===== src/rtl/en_pulse_gen_if.sv =====
// en_pulse_gen_if
// Command/strobe bundle between a controller and en_pulse_gen.
//   start  : level-sampled run command (controller -> generator)
//   stop   : abort a run without done (controller -> generator)
//   period : strobe spacing minus one, captured at start
//   burst  : strobe count, 0 = continuous, captured at start
//   en     : single-cycle enable strobe (generator -> datapath)
//   busy   : high while a run is in progress
//   done   : single-cycle pulse with the final strobe of a finite burst
// Modports: master = controller side, slave = generator side.
`timescale 1ns/1ps

interface en_pulse_gen_if #(
  parameter int DIV_W = 8,
  parameter int CNT_W = 8
);
  logic             start;
  logic             stop;
  logic [DIV_W-1:0] period;
  logic [CNT_W-1:0] burst;
  logic             en;
  logic             busy;
  logic             done;

  modport master (
    output start, stop, period, burst,
    input  en, busy, done
  );

  modport slave (
    input  start, stop, period, burst,
    output en, busy, done
  );
endinterface


===== src/rtl/en_pulse_gen.sv =====
// en_pulse_gen
// Programmable enable-strobe generator. A start command launches a run that
// emits a one-cycle en strobe every period+1 clocks, either for a fixed
// burst (done pulses with the last strobe) or continuously until stop.
// Ports:
//   clk : clock, all state changes on the rising edge
//   rst : synchronous active-high reset
//   bus : en_pulse_gen_if.slave (start, stop, period, burst in; en, busy, done out)
// Optional feature: define EN_PULSE_GEN_RETRIGGER_EN to let start during a
// run recapture period/burst and restart the timing; by default start is
// ignored while running.
`timescale 1ns/1ps

module en_pulse_gen #(
  parameter int DIV_W = 8,
  parameter int CNT_W = 8
) (
  input  logic          clk,
  input  logic          rst,
  en_pulse_gen_if.slave bus
);

  typedef enum logic {
    IDLE = 1'b0,
    RUN  = 1'b1
  } state_t;

  state_t           state_q, state_d;
  logic [DIV_W-1:0] div_q, div_d;
  logic [DIV_W-1:0] per_q, per_d;
  logic [CNT_W-1:0] rem_q, rem_d;
  logic             cont_q, cont_d;
  logic             en_q, en_d;
  logic             busy_q, busy_d;
  logic             done_q, done_d;

  // State and registered outputs.
  always_ff @(posedge clk) begin
    if (rst) begin
      state_q <= IDLE;
      div_q   <= '0;
      per_q   <= '0;
      rem_q   <= '0;
      cont_q  <= 1'b0;
      en_q    <= 1'b0;
      busy_q  <= 1'b0;
      done_q  <= 1'b0;
    end else begin
      state_q <= state_d;
      div_q   <= div_d;
      per_q   <= per_d;
      rem_q   <= rem_d;
      cont_q  <= cont_d;
      en_q    <= en_d;
      busy_q  <= busy_d;
      done_q  <= done_d;
    end
  end

  // Next-state logic. en and done default low so that each is a single-cycle
  // pulse; stop takes precedence over start in both states.
  always_comb begin
    state_d = state_q;
    div_d   = div_q;
    per_d   = per_q;
    rem_d   = rem_q;
    cont_d  = cont_q;
    en_d    = 1'b0;
    busy_d  = busy_q;
    done_d  = 1'b0;

    case (state_q)
      IDLE: begin
        if (bus.start && !bus.stop) begin
          per_d   = bus.period;
          div_d   = bus.period;
          rem_d   = bus.burst;
          cont_d  = (bus.burst == '0);
          busy_d  = 1'b1;
          state_d = RUN;
        end
      end

      RUN: begin
        if (bus.stop) begin
          busy_d  = 1'b0;
          state_d = IDLE;
        end
`ifdef EN_PULSE_GEN_RETRIGGER_EN
        else if (bus.start) begin
          // Restart timing exactly as if launched from IDLE.
          per_d  = bus.period;
          div_d  = bus.period;
          rem_d  = bus.burst;
          cont_d = (bus.burst == '0);
        end
`endif
        else if (div_q != '0) begin
          div_d = div_q - DIV_W'(1);
        end else begin
          // Divider expired: strobe and reload; continuous runs never touch rem_q.
          en_d  = 1'b1;
          div_d = per_q;
          if (!cont_q) begin
            if (rem_q == CNT_W'(1)) begin
              done_d  = 1'b1;
              busy_d  = 1'b0;
              state_d = IDLE;
            end else begin
              rem_d = rem_q - CNT_W'(1);
            end
          end
        end
      end

      default: state_d = IDLE;
    endcase
  end

  assign bus.en   = en_q;
  assign bus.busy = busy_q;
  assign bus.done = done_q;

endmodule

===== src/flat_wrapper.sv =====
// flat-port wrapper written by rule: the top's interface ports become plain ports
module en_pulse_gen_flat 
#(
  parameter int DIV_W = 8,
  parameter int CNT_W = 8
)
  (clk, rst, bus_start, bus_stop, bus_period, bus_burst, bus_en, bus_busy, bus_done);
  en_pulse_gen_if #(.DIV_W(DIV_W), .CNT_W(CNT_W)) bus_i ();
  input  logic clk;
  input  logic rst;
  input wire logic [$bits(bus_i.start)-1:0] bus_start;
  input wire logic [$bits(bus_i.stop)-1:0] bus_stop;
  input wire logic [$bits(bus_i.period)-1:0] bus_period;
  input wire logic [$bits(bus_i.burst)-1:0] bus_burst;
  output wire logic [$bits(bus_i.en)-1:0] bus_en;
  output wire logic [$bits(bus_i.busy)-1:0] bus_busy;
  output wire logic [$bits(bus_i.done)-1:0] bus_done;
  assign bus_i.start = bus_start;
  assign bus_i.stop = bus_stop;
  assign bus_i.period = bus_period;
  assign bus_i.burst = bus_burst;
  assign bus_en = bus_i.en;
  assign bus_busy = bus_i.busy;
  assign bus_done = bus_i.done;
  en_pulse_gen #(.DIV_W(DIV_W), .CNT_W(CNT_W)) u_core (.clk(clk), .rst(rst), .bus(bus_i));
endmodule

===== config.mk =====
export PLATFORM = ihp-sg13g2
export DESIGN_NAME = en_pulse_gen_flat
export DESIGN_NICKNAME = d
export VERILOG_FILES = /design/src/rtl/en_pulse_gen_if.sv /design/src/rtl/en_pulse_gen.sv /design/src/flat_wrapper.sv
export SDC_FILE = /design/constraint.sdc
export NUM_CORES = 1
export LEC_CHECK = 0
export BUFFER_PORTS_ARGS = -buffer_cell sg13g2_buf_2
export CORE_UTILIZATION = 55
export DETAILED_ROUTE_END_ITERATION = 6
export GPL_ROUTABILITY_DRIVEN = 0
export PLACE_DENSITY = 0.77
export SLEW_MARGIN = 20
export SYNTH_ARGS = -nofsm -noshare
export SYNTH_HDL_FRONTEND = slang
export SYNTH_SLANG_ARGS = --single-unit
export TNS_END_PERCENT = 20

===== constraint.sdc =====
create_clock -name clk -period 1.74 [get_ports clk]
set_input_delay 0.087 -clock clk [delete_from_list [all_inputs] [get_ports clk]]
set_output_delay 0.087 -clock clk [all_outputs]
set_load 0.1 [all_outputs]

==> impl_metrics.json <==
{
  "status": "completed",
  "overflow": 0,
  "wl_mm": 6.29,
  "finalWorstPathRequiredPeriod_ns": 1.43,
  "max_slew.worst_pin.slew_ns": 0.317,
  "cts.sinks": 29,
  "holdBufCountCts": 0,
  "drt_iter0_markers": 120,
  "rows": 19,
  "drive_gt1_share_pct": 12.2,
  "via_per_inst": 6.15,
  "cts_tree": "built",
  "power_leakage_nw": 119,
  "post-route-util_pct": 68.5,
  "insertion_delay_ns": 0.22,
  "slew_violations": 0,
  "placed_area_um2": 3530,
  "reg2reg_slack_ns": 0.31,
  "worstPathArrival_ns": 1.53,
  "critPathMaxFanout": 8,
  "htreeDepth": 3,
  "yosysTopAreaCell": "dfrbpq_1",
  "grt_pass1_wl_mm": 10.3,
  "netlist_area_um2": 3130,
  "drc": 0,
  "dieArea_um2": 12200,
  "num_tap_cells": 0,
  "fin_hold_ws_ns": 0.0418,
  "synth.distinct_cells": 27,
  "grt_pass1_vias": 1804,
  "cts_resized": 0,
  "setup_tns_ns": 0,
  "drt-metal2-wl_mm": 3.18,
  "critPathRequiredTime_ns": 1.84,
  "fillers": 283,
  "clk_pin_slew_ns": 0.04,
  "clk_root_buffer_cell": "buf_4",
  "syn_area_per_cell_um2": 14.5,
  "skew_ns": 0.00423,
  "syn-instance-count": 215,
  "ys_warn_count": 1,
  "hp-class": "primary input to flop",
  "insertedDiodeCount": 0,
  "synth.area.top_cells": "dfrbpq_1 45%, a21oi_1 9.3%, o21ai_1 5.2%",
  "io_buffers": 22,
  "routedWlPerCell_um": 22.5,
  "antenna_found_initial": 0,
  "wl_metal4_um": 201,
  "grt_usage_pct": 7.69,
  "metal3_length_mm": 2.88,
  "fin_crit_sh_pct": 82.3,
  "endpoint_kind": "flop",
  "pwr_density_cell_nw_per_um2": 417,
  "grt_max_degree": 9,
  "synth_seq_cells": 29,
  "path_class": "flop to flop",
  "cts_buffers": 9,
  "ir_worst_vdd_mv": 6.04,
  "rsz0062_at_grt": "false",
  "hpwlAfterDp_mm": 4.83,
  "drv_fanout": 0,
  "max-cap-violations": 0,
  "area_growth_pct": 17.8,
  "ys_seq_area_share_pct": 45.4,
  "drt_pass1_iterations": 4,
  "slew_headroom_pct": 87.4,
  "vias": 1716,
  "io_pins": 23,
  "clock_tree.buffer_depth": 2,
  "coreArea_um2": 5380,
  "dieWidth_um": 110,
  "yosysTopAreaCellShare_pct": 45.4,
  "power.total_mw": 1.53,
  "multi_input_area_um2": 1560,
  "postCtsSetupRepairBufs": 0,
  "finalInstanceArea_um2": 3680,
  "chipHeight_um": 110,
  "register_area_um2": 1420,
  "postRouteAntennaNets": 0,
  "fin_nets": 298,
  "startpoint_type": "flop",
  "timing.fmax_mhz": 698,
  "start_util_pct": 58.1,
  "setup_viol": 0,
  "hold_viol": 0,
  "synthFlopType": "dfrbpq_1"
}
==> routing by layer <==
metal | global-route usage, % | vias to the layer above | part of all wire, %
Metal5 | 0 | - | 0.46
Metal1 | - | 887 | -
Metal2 | 19.6 | 793 | 51
Metal4 | 0 | 2 | 3.2
Metal3 | 12.1 | 34 | 46
==> through the flow <==
step,worst slack (ns),cells
finish,0.307,279
global route,0.192,279
CTS,0.316,279
detailed placement,0.335,267
global placement,0.383,267
floorplan,0.529,243
==> sequential cells by signal, indices dropped and copies added (netlist names) <==
| register | count |
|---|---|
| u_core.div_q | 8 |
| u_core.rem_q | 8 |
| u_core.state_q | 1 |
| u_core.bus.done | 1 |
| u_core.cont_q | 1 |
| u_core.per_q | 8 |
| u_core.bus.en | 1 |
| u_core.bus.busy | 1 |
==> final timing paths <==
path / from / to / cells past startpoint
setup reg to reg: u_core.div_q[0]$_SDFFE_PP0P_ / u_core.rem_q[6]$_SDFFE_PP0P_ / 5
hold reg to reg: u_core.per_q[6]$_SDFFE_PP0P_ / u_core.per_q[6]$_SDFFE_PP0P_ / 2
hold / removal: bus_period[0] / u_core.per_q[0]$_SDFFE_PP0P_ / 3
setup / recovery: u_core.div_q[0]$_SDFFE_PP0P_ / u_core.rem_q[6]$_SDFFE_PP0P_ / 5
==> critical path, cell delays in order, from the launching register on <==
cell	delay (ns)
dfrbpq_1	0.22
or4_1	0.33
nand3b_1	0.28
nor4_2	0.26
nand4_1	0.16
nand3_1	0.06
==> synthesized netlist by cell type, drive strengths merged, types with 2 or more instances <==
library cell / count
nor4: 7
nor2b: 4
o21ai: 18
or2: 3
nor2: 16
a21oi: 32
inv: 9
and2: 3
buf: 11
nand2: 21
nand3b: 3
a21o: 3
a221oi: 4
a22oi: 3
nand2b: 7
nand3: 17
nor3: 14
nand4: 2
or3: 3
dfrbpq: 29
or4: 4
==> where the power goes <==
group	switching, mW	internal [mW]
combinational	0.130	0.0764
clock	0.164	0.194
sequential	0.0227	0.948
==> kinds of logic after synthesis <==
group | Yosys count | synth area share (%)
compound gates | 60 | 18.6
buf+inv | 20 | 4.41
flops | 29 | 45.4
mux | 1 | 0.580
other cells | 1 | 0.232
simple gates | 104 | 30.7
==> cell type report <==
class                      instances  area share (%)
clock buffer                       9            3.55
clock inverter                     3           0.444
inverter                           9            1.33
multi-input combinational        165            42.4
sequential                        29            38.6
tie                               29            5.72
timing repair buffer              35            7.98
==> cell usage in the layout (no fill, tap or decap), types with 3 or more instances in the layout <==
master    instances
nor2_1           16
or3_1             3
a221oi_1          4
dfrbpq_1         29
and2_1            3
or2_1             3
a21o_1            3
buf_2            22
nand3b_1          3
nand2_1          21
inv_1            12
tiehi            29
nand2b_1          7
nor3_1           14
a22oi_1           3
nor2b_1           4
a21oi_1          32
buf_4             9
nor4_1            5
or4_1             3
o21ai_1          18
buf_1            13
nand3_1          17
(Power assumes the default switching activity.)
